===== src/rtl/m_issue_ctrl.sv =====
// M-extension issue controller: decodes RV32M ops, holds operands for the unit,
// stalls the core while busy and returns a one-cycle writeback strobe.
module m_issue_ctrl #(
  parameter int TIMEOUT_CYCLES = 64
) (
  input  logic        clk,
  input  logic        rst,
  input  logic        instr_valid,
  input  logic [31:0] instr,
  input  logic [31:0] rs1_data,
  input  logic [31:0] rs2_data,
  input  logic        flush,
  input  logic [31:0] m_result,
  input  logic        m_done,
  input  logic        m_busy,
  output logic [3:0]  mul_con,
  output logic [31:0] operand_a,
  output logic [31:0] operand_b,
  output logic        m_kill,
  output logic        stall,
  output logic        wb_valid,
  output logic [4:0]  wb_rd,
  output logic [31:0] wb_data,
  output logic        m_timeout
);

  localparam int CW = $clog2(TIMEOUT_CYCLES) + 1;
  localparam logic [CW-1:0] CNT_LAST = CW'(TIMEOUT_CYCLES - 1);

  typedef enum logic [1:0] {IDLE, BUSY, WB} state_t;

  state_t        state_q, state_d;
  logic [CW-1:0] cnt_q;
  logic [3:0]    con_q;
  logic [31:0]   opa_q, opb_q;
  logic          wbv_q;
  logic [4:0]    rd_q;
  logic [31:0]   wbd_q;
  logic          tmo_q;

  logic [2:0]    f3;
  logic          is_m;
  logic          accept;
  logic          tmo_hit;
  logic [3:0]    con_map;
  logic          unused_instr;

  assign f3     = instr[14:12];
  assign is_m   = instr_valid
                & (instr[6:0] == 7'b0110011)
                & (instr[31:25] == 7'b0000001);
  assign accept = (state_q == IDLE) & is_m & ~flush & ~m_busy;
  assign tmo_hit = (state_q == BUSY) & ~flush & ~m_done
                 & (cnt_q == CNT_LAST);
  assign unused_instr = ^instr[24:15];

  // funct3 to unit opcode
  always_comb begin
    con_map = 4'b0000;
    unique case (f3)
      3'b000: con_map = 4'b0001;
      3'b001: con_map = 4'b0010;
      3'b010: con_map = 4'b0100;
      3'b011: con_map = 4'b0011;
      3'b100: con_map = 4'b1000;
      3'b101: con_map = 4'b1001;
      3'b110: con_map = 4'b1010;
      3'b111: con_map = 4'b1011;
      default: con_map = 4'b0000;
    endcase
  end

  // state register
  always_ff @(posedge clk) begin
    if (rst) state_q <= IDLE;
    else     state_q <= state_d;
  end

  // next-state: flush beats done beats timeout
  always_comb begin
    state_d = state_q;
    unique case (state_q)
      IDLE: if (accept) state_d = BUSY;
      BUSY: begin
        if (flush)        state_d = IDLE;
        else if (m_done)  state_d = WB;
        else if (tmo_hit) state_d = IDLE;
      end
      WB:      state_d = IDLE;
      default: state_d = IDLE;
    endcase
  end

  // combinational handshake outputs
  always_comb begin
    stall  = 1'b0;
    m_kill = 1'b0;
    unique case (state_q)
      IDLE: stall = is_m & ~flush;
      BUSY: begin
        stall  = 1'b1;
        m_kill = flush | tmo_hit;
      end
      default: ;
    endcase
  end

  // operand, opcode, counter and writeback registers
  always_ff @(posedge clk) begin
    if (rst) begin
      cnt_q <= '0;
      con_q <= 4'b0000;
      opa_q <= '0;
      opb_q <= '0;
      wbv_q <= 1'b0;
      rd_q  <= '0;
      wbd_q <= '0;
      tmo_q <= 1'b0;
    end else begin
      wbv_q <= 1'b0;
      tmo_q <= 1'b0;
      if (accept) begin
        opa_q <= rs1_data;
        opb_q <= rs2_data;
        con_q <= con_map;
        rd_q  <= instr[11:7];
        cnt_q <= '0;
      end
      if (state_q == BUSY) begin
        cnt_q <= cnt_q + 1'b1;
        if (flush) begin
          con_q <= 4'b0000;
        end else if (m_done) begin
          wbd_q <= m_result;
          wbv_q <= (rd_q != 5'd0);
          con_q <= 4'b0000;
        end else if (tmo_hit) begin
          tmo_q <= 1'b1;
          con_q <= 4'b0000;
        end
      end
    end
  end

  assign mul_con   = con_q;
  assign operand_a = opa_q;
  assign operand_b = opb_q;
  assign wb_valid  = wbv_q;
  assign wb_rd     = rd_q;
  assign wb_data   = wbd_q;
  assign m_timeout = tmo_q;

endmodule

===== config.mk =====
export PLATFORM = ihp-sg13g2
export DESIGN_NAME = m_issue_ctrl
export DESIGN_NICKNAME = d
export VERILOG_FILES = /design/src/rtl/m_issue_ctrl.sv
export SDC_FILE = /design/constraint.sdc
export NUM_CORES = 1
export LEC_CHECK = 0
export ABC_AREA = 1
export ABC_CLOCK_PERIOD_IN_PS = 1200
export BUFFER_PORTS_ARGS = -buffer_cell sg13g2_buf_1
export CORE_MARGIN = 20
export CORE_UTILIZATION = 51
export CTS_BUF_LIST = sg13g2_buf_4
export DETAILED_ROUTE_END_ITERATION = 8
export PLACE_DENSITY = 0.83
export SYNTH_ARGS = -nofsm -noshare
export SYNTH_HDL_FRONTEND = slang
export SYNTH_SLANG_ARGS = --single-unit

===== constraint.sdc =====
create_clock -name clk -period 1.2 [get_ports clk]
set_input_delay 0.06 -clock clk [delete_from_list [all_inputs] [get_ports clk]]
set_output_delay 0.06 -clock clk [all_outputs]
set_load 0.01 [all_outputs]

-- Yosys cells after proc, flatten, opt, wreduce, memory -nomap -nowiden
Memory sizes are Yosys's and may differ from the RTL's.
Index checks and enable logic that the tools add are counted.
- divide/modulo/power cells: 0
- shifts and indexed selects: 0
- multiply operators: 0
- reduce and logical (&&, ||, !) cells: 7
- add/subtract/negate cells: 1
- mux-type cells: 15
- eq/ne operators: 6
- bitwise operators: 14
- $lt $le $gt $ge: 0
- operators by type and width (kind ; number):
    2-to-1 mux 4 bit ; 5
    == test 7 x 6 -> 1 bit, second input constant ; 2
    2-to-1 mux 7 bit ; 2
    AND 1 bit ; 9
    2-to-1 mux 2 bit ; 4
    OR reduction 4 bit ; 2
    adder 7 x 1 -> 7 bit, second input constant ; 1
    == test 7 x 1 -> 1 bit, second input constant ; 1
    nonzero test 5 bit ; 1
    != test 4 bit, second input constant ; 1
    inverter 1 bit ; 4
    case mux 2 bit (2 select lines) ; 1
    AND reduction 3 bit ; 1
    == test 2 x 1 -> 1 bit, second input constant ; 1
    zero test 2 bit ; 1
    2-to-1 mux 1 bit ; 2
    != test 2 bit, second input constant ; 1
    case mux 1 bit (2 select lines) ; 1
    AND reduction 2 bit ; 1
    nonzero test 2 bit ; 1
    bitwise OR 1 bit ; 1
- register bits after elaboration: 116
- latch bits: 0
- bits in writable memories: 0
- input port bits: 134
- output and inout port bits: 109
- memory bits (read-only): 32
- memories kept: 1
- word-level logic and storage cells: 53
- memory list (name ; depth ; bits a word ; read ports ; clocked after Yosys merged registers in ; write ports ; RTL line ; RTL):
    (no name shown) ; 8 ; 4 ; 1 ; 0 ; 0 ; 60 ; unique case (f3)

-- Longest topological paths before layout
Gate-level depths: netlist of run 1.
- depth after elaboration: 11
- gate-level depth with buffers: 11
- mapped depth without buffers: 8

-- Worst setup path before layout of run 1
OpenSTA, ideal clock, no wires.
- kind: reg2reg
- start point: reg state_q[1]
- end point: reg opb_q[11] (netlist: operand_b[11])
- setup time: 0.119 ns
- path buffers: 3
- period minus slack after synthesis: 1.002 ns
- arrival: 0.883 ns
- cell stages (with the launch flop): 11
- setup slack: 0.198 ns
- data required time: 1.081 ns
- path through: dfrbpq_1 nor2_2 nand2_1 nor3_2 nand3b_1 buf_4 buf_16 buf_16 nand2b_1 nand2_1 nor2_2
- longest elaborated chain between the ends: 4
- RTL lines (what ; RTL line ; RTL):
    start: declaration ; 32 ; state_t state_q, state_d;
    start signal: assignment ; 76 ; else state_q <= state_d;
    zero test 2 bit ; 52 ; assign accept = (state_q == IDLE) & is_m & ~flush & ~m_busy;
    AND 1 bit (3 in series) ; 52 ;
    end signal: assignment ; 124 ; opb_q <= rs2_data;
    end: declaration ; 35 ; logic [31:0] opa_q, opb_q;
Every way passes these cells.
A chain may end at the register's enable or synchronous reset.

-- Final worst setup path of run 1
- start point: reg cnt_q[1]
- end point: out m_kill
- longest elaborated chain between the ends: 4
- RTL lines (what ; RTL line ; RTL):
    start: declaration ; 33 ; logic [CW-1:0] cnt_q;
    start signal: assignment ; 130 ; cnt_q <= cnt_q + 1'b1;
    == test 7 x 6 -> 1 bit ; 54 ; & (cnt_q == CNT_LAST);
    AND 1 bit ; 54 ;
    bitwise OR 1 bit ; 102 ; m_kill = flush | tmo_hit;
    2-to-1 mux 1 bit ; 98 ; unique case (state_q)
    end: declaration ; 19 ; output logic m_kill,
Every way passes these cells.

==> results of run 1 <==
-- worst reg2reg max path, stage by stage (launching register included) --
cell	delay, ns
sg13g2_dfrbpq_2	0.20
sg13g2_nor2_2	0.09
sg13g2_nand2_2	0.07
sg13g2_nor3_2	0.09
sg13g2_nand3b_1	0.16
sg13g2_buf_8	0.15
sg13g2_buf_16	0.11
sg13g2_buf_16	0.08
sg13g2_nand2b_1	0.05
sg13g2_nand2_1	0.08
sg13g2_nor2_2	0.08
-- what timing repair did --
| action | 4_1_cts | 5_1_grt |
|---|---|---|
| gates cloned | 0 | 0 |
| resized for setup | 22 | 179 |
| hold buffers | 104 | 0 |
| pin swaps | 6 | 31 |
| endpoints found under the setup margin | 22 | 75 |
| setup buffers | 19 | 9 |
| hold endpoints to repair | 108 | 0 |
-- cells by family after synthesis --
| kind of cell | after synthesis | synth area share |
|---|---|---|
| AND/OR/NAND/NOR | 353 | 0.293 |
| flip-flops | 116 | 0.550 |
| AO/OA/AOI/OAI | 76 | 0.0671 |
| XOR/XNOR | 1 | 0.00141 |
| buffers and inverters | 86 | 0.0875 |
| other | 1 | 0.000703 |
-- area by class of cell --
cell class | count | area [um^2]
clock inverters | 12 | 65.3
multi-input cells | 430 | 4140
clock buffers | 49 | 711
inverters | 49 | 276
repair buffers | 427 | 5190
fillers | 542 | 2420
tie cells | 116 | 842
flip-flops and latches | 116 | 5690
-- synthesized netlist by cell type (all sizes together) --
cell      n  area [um^2]
dfrbpq  116         5680
o21ai    36          327
a21o      1         12.7
nand3b    2         25.4
and2      1         9.07
nand2    90          664
nand2b   75          860
inv      49          274
nor2b     3         30.8
xnor2     1         14.5
nor2    157         1190
nand4     1         10.9
nand3    20          181
buf      37          630
nor3      4         58.1
tiehi     1         7.26
a21oi    39          354
-- worst max-delay path by stage --
stage,start,to
after floorplan,state_q[1]$_SDFFE_PP0P_,operand_b[11]$_SDFFE_PP0P_
after global placement,state_q[1]$_SDFFE_PP0P_,operand_b[31]$_SDFFE_PP0P_
after detailed placement,state_q[1]$_SDFFE_PP0P_,operand_b[31]$_SDFFE_PP0P_
after CTS,cnt_q[1]$_SDFFE_PP0P_,m_kill
after global routing,cnt_q[1]$_SDFFE_PP0P_,m_kill
final,cnt_q[1]$_SDFFE_PP0P_,m_kill
-- layer usage --
layer / routed length, um / GRT usage
Metal2: 18900 / 0.339
Metal3: 13100 / 0.168
Metal4: 3810 / 0.0172
Metal5: 21 / 0
-- flip-flops by register name, indices dropped and copies added (netlist names) --
register and count:
mul_con 4, cnt_q 7, wb_data 32, wb_valid 1, operand_b 32, state_q 2, operand_a 32, wb_rd 5
m_timeout 1
-- metrics by stage --
stage	utilization	power, mW	hold WS, ns
2_1_floorplan	-	5.37	0.178
3_3_place_gp	0.669	5.51	0.238
3_5_place_dp	0.669	5.51	0.239
4_1_cts	0.809	8.31	0.00124
5_1_grt	0.875	8.68	0.0271
6_report	0.875	8.45	0.0506
-- report_power, final --
group / internal, mW / switching [mW]
logic: 0.286 / 0.228
clock network: 1.52 / 1.19
registers: 5.22 / 0.0000145
==> results.txt, run 1 <==
----------------------------------------------------
[Outcome]
  Run status ... complete, but fails checks
  Violated checks ... max-fanout violations, negative setup slack

[Logic synthesis]
  Mapped cell area ... 10,300 um^2
  Number of library cell types mapped by synthesis ... 28
  Syn Inst Count ... 633
  Synthesized flop and latch total ... 116
  Mapped Avg Cell Area ... 16.3 um^2
  Synthesis Warnings ... 1
  Sequential area share after synthesis ... 0.550

[Detailed routing]
  Number of vias in the routed layout ... 6,644
  Post-Route WL ... 35.8 mm
  Number of design rule violations left after detail routing ... 0
  Antenna violation net count after detailed routing ... 0
  Vias/cell ... 5.54
  Routed wire per std cell ... 29.9 um
  Number of violations reported at the end of detailed-routing iteration 0 ... 589
  Iteration count of the initial detailed-routing pass ... 5

[STA]
  Layout Skew ... 0.0118 ns
  Final Cycle Share ... 1.08
  Slew at the pin with the worst max-slew slack ... 0.294 ns
  Achievable clock frequency ... 772 MHz
  Post-layout min period ... 1.30 ns
  Unrepaired setup endpoints after global routing ... yes
  Post-route setup TNS ... -0.919 ns
  Hold Vio Cnt, Final ... 0
  Total setup violations reported at the end of the flow ... 33
  Pins over their slew limit ... 0
  Least setup slack across all paths after layout ... -0.0957 ns
  Max-fanout violation count ... 1
  Tightest slew margin relative to the limit ... 0.883

[Power and ir drop]
  Pwr per Cell Area ... 499 nW/um^2
  Worst vdd rail ir drop ... 14,000 uV
  Leakage component of the power ... 334 nW

[Clock tree]
  Maximum clock path buffer count ... 3
  Clk pin slew, worst setup/hold paths ... 0.04 ns
  Clock Sinks ... 116
  Worst-Skew Late Latency ... 0.37 ns
  Root cell of the clock tree ... sg13g2_buf_4
  Clock buffers created by TritonCTS ... 49
  TritonCTS clock tree ... done
  Total number of H-tree levels ... 5

[Die]
  Placeable core region ... 19,300 um^2
  Die width ... 182 um
  Initial Utilization ... 0.534
  Chip Height ... 182 um
  Total number of tap cells ... 0
  Overall die area ... 33,200 um^2
  Floorplan row count ... 36
  Number of top-level pins ... 243

[Hold path]
  Type of the worst min-delay path ... in2reg
  Min-Delay Startpoint ... instr[13]
  Instance count along the most critical hold path ... 5
  Endpoint, Worst Hold ... mul_con[2]$_SDFF_PP0_

[Worst setup path]
  CP Depth ... 7
  Cell with the largest stage delay on the worst path ... sg13g2_dfrbpq_2
  Worst flop-to-flop path startpoint ... state_q[1]$_SDFFE_PP0P_
  Number of cells on the worst reg-to-reg path ... 10
  Cell breakdown of the critical path ... nand2_2 -> nor3_2 -> nand4_1 -> inv_1 -> nand2b_1 -> o21ai_1 -> buf_2
  Max Fanout on Critical Path ... 3
  Worst R2R Setup Slack ... -0.08 ns
  WP data arrival ... 1.24 ns
  Crit-path leading delay family ... simple AND/OR/NAND/NOR gates
  Buf/Inv on CP ... 2
  Max incr delay on CP ... 0.20 ns
  Critical path type ... reg2out
  RR Endpoint ... operand_a[13]$_SDFFE_PP0P_
  Required time at the endpoint of the critical path ... 1.14 ns
  Critical path startpoint category ... flop
  Kind of capture point of the worst setup path ... primary output

[Cells and area]
  Proportion of layout cells with a drive suffix above 1 ... 0.227
  Most common cell after layout, fill and taps aside ... sg13g2_buf_1
  NumNets Final ... 1,323
  Most frequent cells in the layout ... 269 x sg13g2_buf_1, 116 x sg13g2_tiehi, 113 x sg13g2_dfrbpq_1
  Final Instance Count excl. Fillers ... 1,199
  ANT cells ... 0
  Area growth, synth to finish ... 63.7%
  Non-Filler Cell Area, Final ... 16,900 um^2

[GRT]
  Largest net degree at the start of global routing ... 17
  Global-route wire length before repair ... 46.4 mm
  Overall global routing resource usage ... 0.126
  Number of antenna violations at the first check in global routing ... 0
  Remaining Overflow, GRT ... 0
  Via count of the first global-routing pass ... 6,127

[Place]
  Sum of net half-perimeters after detailed placement ... 18.9 mm
  Instance area after placement ... 12,900 um^2
  Worst slack, placed ... -0.0122 ns
  Gp weighted congestion ... 0.615
  Placed Cells incl. Taps ... 1,013
  Number of buffer cells added on primary ports ... 232

[Run]
  Max-capacitance violation count ... 0

----------------------------------------------------
(Power assumes the default switching activity.)
==> inputs of run 2 (changes only) <==
--- a/config.mk
+++ b/config.mk
@@ -6,13 +6,12 @@
 export NUM_CORES = 1
 export LEC_CHECK = 0
 export ABC_AREA = 1
-export ABC_CLOCK_PERIOD_IN_PS = 1200
+export ABC_CLOCK_PERIOD_IN_PS = 1700
 export BUFFER_PORTS_ARGS = -buffer_cell sg13g2_buf_1
 export CORE_MARGIN = 20
-export CORE_UTILIZATION = 51
+export CORE_UTILIZATION = 25
 export CTS_BUF_LIST = sg13g2_buf_4
 export DETAILED_ROUTE_END_ITERATION = 8
-export PLACE_DENSITY = 0.83
 export SYNTH_ARGS = -nofsm -noshare
 export SYNTH_HDL_FRONTEND = slang
 export SYNTH_SLANG_ARGS = --single-unit
==> constraint.sdc (replaced) <==
create_clock -name clk -period 1.7 [get_ports clk]
set_input_delay 0.085 -clock clk [delete_from_list [all_inputs] [get_ports clk]]
set_output_delay 0.085 -clock clk [all_outputs]
set_load 0.05 [all_outputs]
==> run 2 against run 1 <==
Net effect: the flow finishes with violations (max-fanout violations); routed wire length fell by 27%; setup slack improved by 0.31 ns; worst hold slack got worse by 0.0049 ns; first-iteration DRC count fell by 60%; combinational power fell by 40%; die area rose by 78%; cell count fell by 2.5%; sequential share of layout area rose by 3.8 points; flip-flop and latch count did not move; sequential power fell by 29%.
==> results.txt, run 2 (synthesized netlist as in run 1, its figures left out) <==
----------------------------------------------------
[Worst setup path]
  Kind of capture point of the worst setup path ... primary output
  Max Fanout on Critical Path ... 4 (+1)
  Number of cells on the worst reg-to-reg path ... 10 (unchanged)
  Critical path type ... reg2out
  RR Endpoint ... operand_b[17]$_SDFFE_PP0P_
  WP data arrival ... 1.41 ns (+0.17 ns)
  Worst R2R Setup Slack ... 0.34 ns (+0.42 ns)
  Worst flop-to-flop path startpoint ... state_q[1]$_SDFFE_PP0P_
  Critical path startpoint category ... flop
  Required time at the endpoint of the critical path ... 1.62 ns (+0.48 ns)

[Power and ir drop]
  Worst vdd rail ir drop ... 3420 uV (-76%)
  Pwr per Cell Area ... 385 nW/um^2 (-23%)
  Leakage component of the power ... 1680 nW (+400%)

[Detailed routing]
  Routed wire per std cell ... 22.5 um (-25%)
  Number of vias in the routed layout ... 5,437 (-18%)
  Vias/cell ... 4.65 (-16%)
  Number of design rule violations left after detail routing ... 0 (unchanged)
  Antenna violation net count after detailed routing ... 0 (unchanged)
  Number of violations reported at the end of detailed-routing iteration 0 ... 234 (-60%)
  Post-Route WL ... 26.3 mm (-27%)
  Iteration count of the initial detailed-routing pass ... 4 (-1)

[Place]
  Instance area after placement ... 12,700 um^2 (-1.8%)
  Placed Cells incl. Taps ... 1,003 (-0.99%)
  Gp weighted congestion ... 0.576 (-6.3%)
  Sum of net half-perimeters after detailed placement ... 19.2 mm (+1.9%)
  Number of buffer cells added on primary ports ... 232 (unchanged)

[Hold path]
  Instance count along the most critical hold path ... 5 (unchanged)
  Endpoint, Worst Hold ... mul_con[2]$_SDFF_PP0_
  Type of the worst min-delay path ... in2reg
  Min-Delay Startpoint ... instr[13]

[GRT]
  Remaining Overflow, GRT ... 0 (unchanged)
  Global-route wire length before repair ... 39.6 mm (-15%)
  Number of antenna violations at the first check in global routing ... 0 (unchanged)
  Via count of the first global-routing pass ... 5,707 (-6.9%)
  Largest net degree at the start of global routing ... 17 (unchanged)
  Overall global routing resource usage ... 0.0590 (-0.0666)

[Cells and area]
  Proportion of layout cells with a drive suffix above 1 ... 0.0975 (-0.129)
  NumNets Final ... 1,293 (-2.3%)
  Non-Filler Cell Area, Final ... 15,200 um^2 (-10%)
  Area growth, synth to finish ... 47.2%
  Finished Core Util ... 0.374 (-0.501)
  Final Instance Count excl. Fillers ... 1,169 (-2.5%)
  Most frequent cells in the layout ... 282 x sg13g2_buf_1, 144 x sg13g2_nor2_1, 116 x sg13g2_dfrbpq_1, 116 x sg13g2_tiehi, 105 x sg13g2_dlygate4sd3_1
  Most common cell after layout, fill and taps aside ... sg13g2_buf_1
  ANT cells ... 0 (unchanged)

[STA]
  Pins over their slew limit ... 0 (unchanged)
  Post-route setup TNS ... 0 ns (+0.919 ns)
  Unrepaired setup endpoints after global routing ... no
  Slew at the pin with the worst max-slew slack ... 0.265 ns (-0.0289 ns)
  Max-fanout violation count ... 1 (unchanged)
  Post-layout min period ... 1.49 ns
  Layout Skew ... 0.00664 ns (-0.00513 ns)
  Total setup violations reported at the end of the flow ... 0 (-100%)
  Tightest slew margin relative to the limit ... 0.894 (+0.0115)
  Hold Vio Cnt, Final ... 0 (unchanged)
  Final Cycle Share ... 0.877
  Worst hold margin ... 0.0457 ns (-0.00488 ns)
  Achievable clock frequency ... 671 MHz

[Outcome]
  Run status ... complete, but fails checks
  Violated checks ... max-fanout violations

[Die]
  Overall die area ... 59,200 um^2 (+78%)
  Chip Height ... 243 um (+33%)
  Total number of tap cells ... 0 (unchanged)
  Floorplan row count ... 53 (+47%)
  Number of top-level pins ... 243 (unchanged)
  Placeable core region ... 40,700 um^2 (+110%)
  Die width ... 243 um (+33%)
  Initial Utilization ... 0.254 (-0.280)

[Run]
  Max-capacitance violation count ... 0 (unchanged)

[Clock tree]
  Total number of H-tree levels ... 5 (unchanged)
  Clock Sinks ... 116 (unchanged)
  TritonCTS clock tree ... done
  Worst-Skew Late Latency ... 0.37 ns (about the same)
  Number of buffers inserted to repair setup after CTS ... 0 (-19)
  Root cell of the clock tree ... sg13g2_buf_4
  Maximum clock path buffer count ... 3 (unchanged)
  Clk pin slew, worst setup/hold paths ... 0.04 ns (about the same)
  Clock buffers created by TritonCTS ... 49 (unchanged)

----------------------------------------------------
run 2: changes by cell type in the layout (fill, tap and decap cells not counted), moves of 7 or more:
| cell | previous run | this run |
|---|---|---|
| sg13g2_buf_1 | 269 | 282 |
| sg13g2_buf_16 | 22 | 0 |
| sg13g2_buf_2 | 12 | 5 |
| sg13g2_buf_8 | 16 | 1 |
| sg13g2_nand2_1 | 39 | 87 |
| sg13g2_nand2_2 | 51 | 3 |
| sg13g2_nor2_1 | 83 | 144 |
| sg13g2_nor2_2 | 74 | 13 |
run 2: per-stage QoR:
stage | power (mW) | worst slack (ns)
floorplan | 3.79 | 0.697
global placement | 3.88 | 0.340
detailed placement | 3.88 | 0.326
CTS | 5.92 | 0.168
global route | 6.10 | 0.0320
finish | 5.85 | 0.210
run 2: repair_timing:
action | CTS | global route
hold endpoints to repair | 107 | 0
resized for setup | 0 | 0
hold buffers | 105 | 0
run 2: area by class of cell:
type,instances,area (um^2)
clock buffers,49,711
clock inverters,12,65.3
fillers,2598,25500
inverters,49,274
multi-input cells,430,3730
flip-flops and latches,116,5680
tie cells,116,842
repair buffers,397,3890
run 2: worst max-delay path by stage:
stage                             from                    endpoint  slack (ns)  cells after the start
2_1_floorplan  state_q[1]$_SDFFE_PP0P_  operand_b[11]$_SDFFE_PP0P_        0.70                     10
3_3_place_gp                     flush   operand_b[3]$_SDFFE_PP0P_        0.34                     12
3_5_place_dp   state_q[1]$_SDFFE_PP0P_   operand_b[2]$_SDFFE_PP0P_        0.33                     11
4_1_cts          cnt_q[1]$_SDFFE_PP0P_                      m_kill        0.17                      7
5_1_grt          cnt_q[0]$_SDFFE_PP0P_                      m_kill        0.03                      7
6_report         cnt_q[1]$_SDFFE_PP0P_                      m_kill        0.21                      7
run 2: worst max-delay path: stages, from the launching register on:
cell,delay [ns]
sg13g2_dfrbpq_1,0.21
sg13g2_nand2_2,0.09
sg13g2_nor3_2,0.12
sg13g2_nand4_1,0.15
sg13g2_inv_1,0.07
sg13g2_nand2b_1,0.08
sg13g2_o21ai_1,0.05
sg13g2_buf_1,0.24
run 2: power by group:
| group | switching [mW] | internal, mW |
|---|---|---|
| Sequential | 0.00000772 | 3.69 |
| Clock | 0.787 | 1.07 |
| Combinational | 0.122 | 0.187 |
run 2: per-layer routing:
layer	routed length, um	GRT usage	vias up
Metal2	14100	0.149	2368
Metal3	11500	0.0926	76
Metal1	-	-	2993
Metal4	657	0.000521	0
Metal5	0	0	-
==> inputs of run 3 (changes only) <==
--- a/config.mk
+++ b/config.mk
@@ -12,6 +12,9 @@
 export CORE_UTILIZATION = 25
 export CTS_BUF_LIST = sg13g2_buf_4
 export DETAILED_ROUTE_END_ITERATION = 8
+export GPL_TIMING_DRIVEN = 0
+export REMOVE_ABC_BUFFERS = 1
+export SLEW_MARGIN = 40
 export SYNTH_ARGS = -nofsm -noshare
 export SYNTH_HDL_FRONTEND = slang
 export SYNTH_SLANG_ARGS = --single-unit
==> run 3 against run 2 <==
Net effect: the flow still finishes with violations (max-fanout violations); register-to-register slack got worse by 0.16 ns; count of clock-buffer cells in the layout unchanged; cell count is 0.43% lower; clock power hardly changed; non-clock buffer count is 5 lower.
==> results.txt, run 3 (synthesized netlist as in run 1, its figures left out) <==
----------------------------------------------------
[Cells and area]
  Most common cell after layout, fill and taps aside ... sg13g2_buf_1
  ANT cells ... 0 (unchanged)
  Storage cell area ... 5680 um^2 (unchanged)
  Combined area of the multi-input logic cells ... 3730 um^2 (unchanged)
  NumNets Final ... 1,288 (-0.39%)
  Most frequent cells in the layout ... 278 x sg13g2_buf_1, 144 x sg13g2_nor2_1, 116 x sg13g2_dfrbpq_1, 116 x sg13g2_tiehi, 104 x sg13g2_dlygate4sd3_1
  Final Instance Count excl. Fillers ... 1,164 (-0.43%)
  Area growth, synth to finish ... 46.6%
  Proportion of layout cells with a drive suffix above 1 ... 0.0979 (+0.000419)
  Fill cells ... 2,625 (+1.0%)

[GRT]
  Overall global routing resource usage ... 0.0612 (+0.00218)
  Global-route wire length before repair ... 40.6 mm (+2.6%)
  Number of antenna violations at the first check in global routing ... 0 (unchanged)
  Largest net degree at the start of global routing ... 17 (unchanged)
  Via count of the first global-routing pass ... 5,643 (-1.1%)
  Remaining Overflow, GRT ... 0 (unchanged)

[Die]
  Initial Utilization ... 0.254 (unchanged)
  Number of top-level pins ... 243 (unchanged)
  Die width ... 243 um (unchanged)
  Total number of tap cells ... 0 (unchanged)
  Floorplan row count ... 53 (unchanged)
  Chip Height ... 243 um (unchanged)
  Placeable core region ... 40,700 um^2 (unchanged)
  Overall die area ... 59,200 um^2 (unchanged)

[Worst setup path]
  Kind of capture point of the worst setup path ... primary output
  Required time at the endpoint of the critical path ... 1.62 ns (about the same)
  WP data arrival ... 1.45 ns (+0.04 ns)
  Critical path startpoint category ... flop
  Critical path type ... reg2out
  Max Fanout on Critical Path ... 8 (+4)

[Clock tree]
  Worst-Skew Late Latency ... 0.39 ns (+0.02 ns)
  TritonCTS clock tree ... done
  Number of buffers inserted to repair setup after CTS ... 0 (unchanged)
  Total number of H-tree levels ... 5 (unchanged)
  Clock buffers created by TritonCTS ... 49 (unchanged)
  Clk pin slew, worst setup/hold paths ... 0.04 ns (about the same)
  Root cell of the clock tree ... sg13g2_buf_4
  Clock Sinks ... 116 (unchanged)
  Maximum clock path buffer count ... 3 (unchanged)

[Power and ir drop]
  Leakage component of the power ... 1680 nW (-0.23%)
  Pwr per Cell Area ... 388 nW/um^2 (+0.72%)
  Worst vdd rail ir drop ... 4190 uV (+23%)
  Design Power ... 5.87 mW (+0.36%)

[Place]
  Sum of net half-perimeters after detailed placement ... 20.2 mm (+4.7%)
  Number of buffer cells added on primary ports ... 232 (unchanged)
  Placed Cells incl. Taps ... 999 (-0.40%)
  Gp weighted congestion ... 0.560 (-2.8%)

[Detailed routing]
  Antenna violation net count after detailed routing ... 0 (unchanged)
  Number of violations reported at the end of detailed-routing iteration 0 ... 208 (-11%)
  Iteration count of the initial detailed-routing pass ... 4 (unchanged)
  Post-Route WL ... 27.3 mm (+3.8%)
  Number of design rule violations left after detail routing ... 0 (unchanged)
  Routed wire per std cell ... 23.5 um (+4.3%)
  Number of vias in the routed layout ... 5,474 (+0.68%)
  Vias/cell ... 4.70 (+1.1%)

[Outcome]
  Violated checks ... max-fanout violations
  Run status ... complete, but fails checks

[STA]
  Final Cycle Share ... 0.903 (+0.0264)
  Pins over their slew limit ... 0 (unchanged)
  Layout Skew ... 0.0114 ns (+0.00477 ns)
  Total setup violations reported at the end of the flow ... 0 (unchanged)
  Achievable clock frequency ... 651 MHz (-2.9%)
  Max-fanout violation count ... 1 (unchanged)
  Unrepaired setup endpoints after global routing ... no
  Hold Vio Cnt, Final ... 0 (unchanged)
  Post-layout min period ... 1.54 ns (+0.0448 ns)
  Tightest slew margin relative to the limit ... 0.896 (+0.00216)
  Post-route setup TNS ... 0 ns (unchanged)
  Worst hold margin ... 0.0340 ns (-0.0117 ns)
  Slew at the pin with the worst max-slew slack ... 0.260 ns (-0.00542 ns)

[Hold path]
  Type of the worst min-delay path ... in2reg

[Run]
  Max-capacitance violation count ... 0 (unchanged)

----------------------------------------------------
run 3: changes by cell type in the layout (fill, tap and decap cells not counted):
cell and delta:
sg13g2_buf_8 -1, sg13g2_buf_1 -4, sg13g2_buf_4 +1, sg13g2_dlygate4sd3_1 -1
run 3: final timing paths:
| path | start | endpoint | slack (ns) | depth (start not counted) |
|---|---|---|---|---|
| setup reg to reg | state_q[1]$_SDFFE_PP0P_ | operand_a[10]$_SDFFE_PP0P_ | 0.18 | 12 |
| hold reg to reg | wb_data[15]$_SDFFE_PP0P_ | wb_data[15]$_SDFFE_PP0P_ | 0.29 | 2 |
| hold / removal | instr[12] | mul_con[0]$_SDFF_PP0_ | 0.03 | 5 |
| setup / recovery | state_q[0]$_SDFFE_PP0P_ | m_kill | 0.16 | 10 |
run 3: final cells by class:
cell class / instances / area share
timing repair buffer: 392 / 0.253
inverter: 49 / 0.0181
tie: 116 / 0.0556
clock buffer: 49 / 0.0470
sequential: 116 / 0.375
multi-input combinational: 430 / 0.247
clock inverter: 12 / 0.00431
run 3: per-layer routing:
layer | wire length, um | part of all wire | up-vias | global-route usage
Metal5 | 0 | 0 | - | 0
Metal4 | 704 | 0.026 | 0 | 0.00216
Metal3 | 11700 | 0.43 | 103 | 0.0942
Metal2 | 14900 | 0.54 | 2390 | 0.155
Metal1 | - | - | 2981 | -
run 3: per-stage QoR:
stage	setup slack, ns	util	instance area, um^2
6_report	0.165	0.372	15100
5_1_grt	0.00171	0.372	15100
4_1_cts	0.0170	0.371	15100
3_5_place_dp	-0.244	0.310	12600
3_3_place_gp	-3.96	0.300	12200
2_1_floorplan	-2.25	-	10500
run 3: critical path, stage by stage, from the launching register on:
cell             delay [ns]
sg13g2_dfrbpq_1        0.20
sg13g2_inv_2           0.04
sg13g2_nor2_2          0.06
sg13g2_buf_4           0.13
sg13g2_inv_4           0.03
sg13g2_buf_2           0.12
sg13g2_nor2_2          0.08
sg13g2_nand2b_1        0.08
sg13g2_nand2b_1        0.11
sg13g2_o21ai_1         0.06
sg13g2_buf_4           0.16
run 3: where the power goes:
part / switching, mW / total, mW / internal, mW
Combinational: 0.124 / 0.310 / 0.186
Clock: 0.806 / 1.88 / 1.07
Sequential: 0.00000821 / 3.69 / 3.69
Total: 0.930 / 5.87 / 4.94
run 3: timing repair:
item,CTS,global route
endpoints found under the hold margin,108,0
pin swaps,0,1
gates resized for setup,7,8
endpoints found under the setup margin,11,16
gates cloned,0,0
hold buffers,104,0
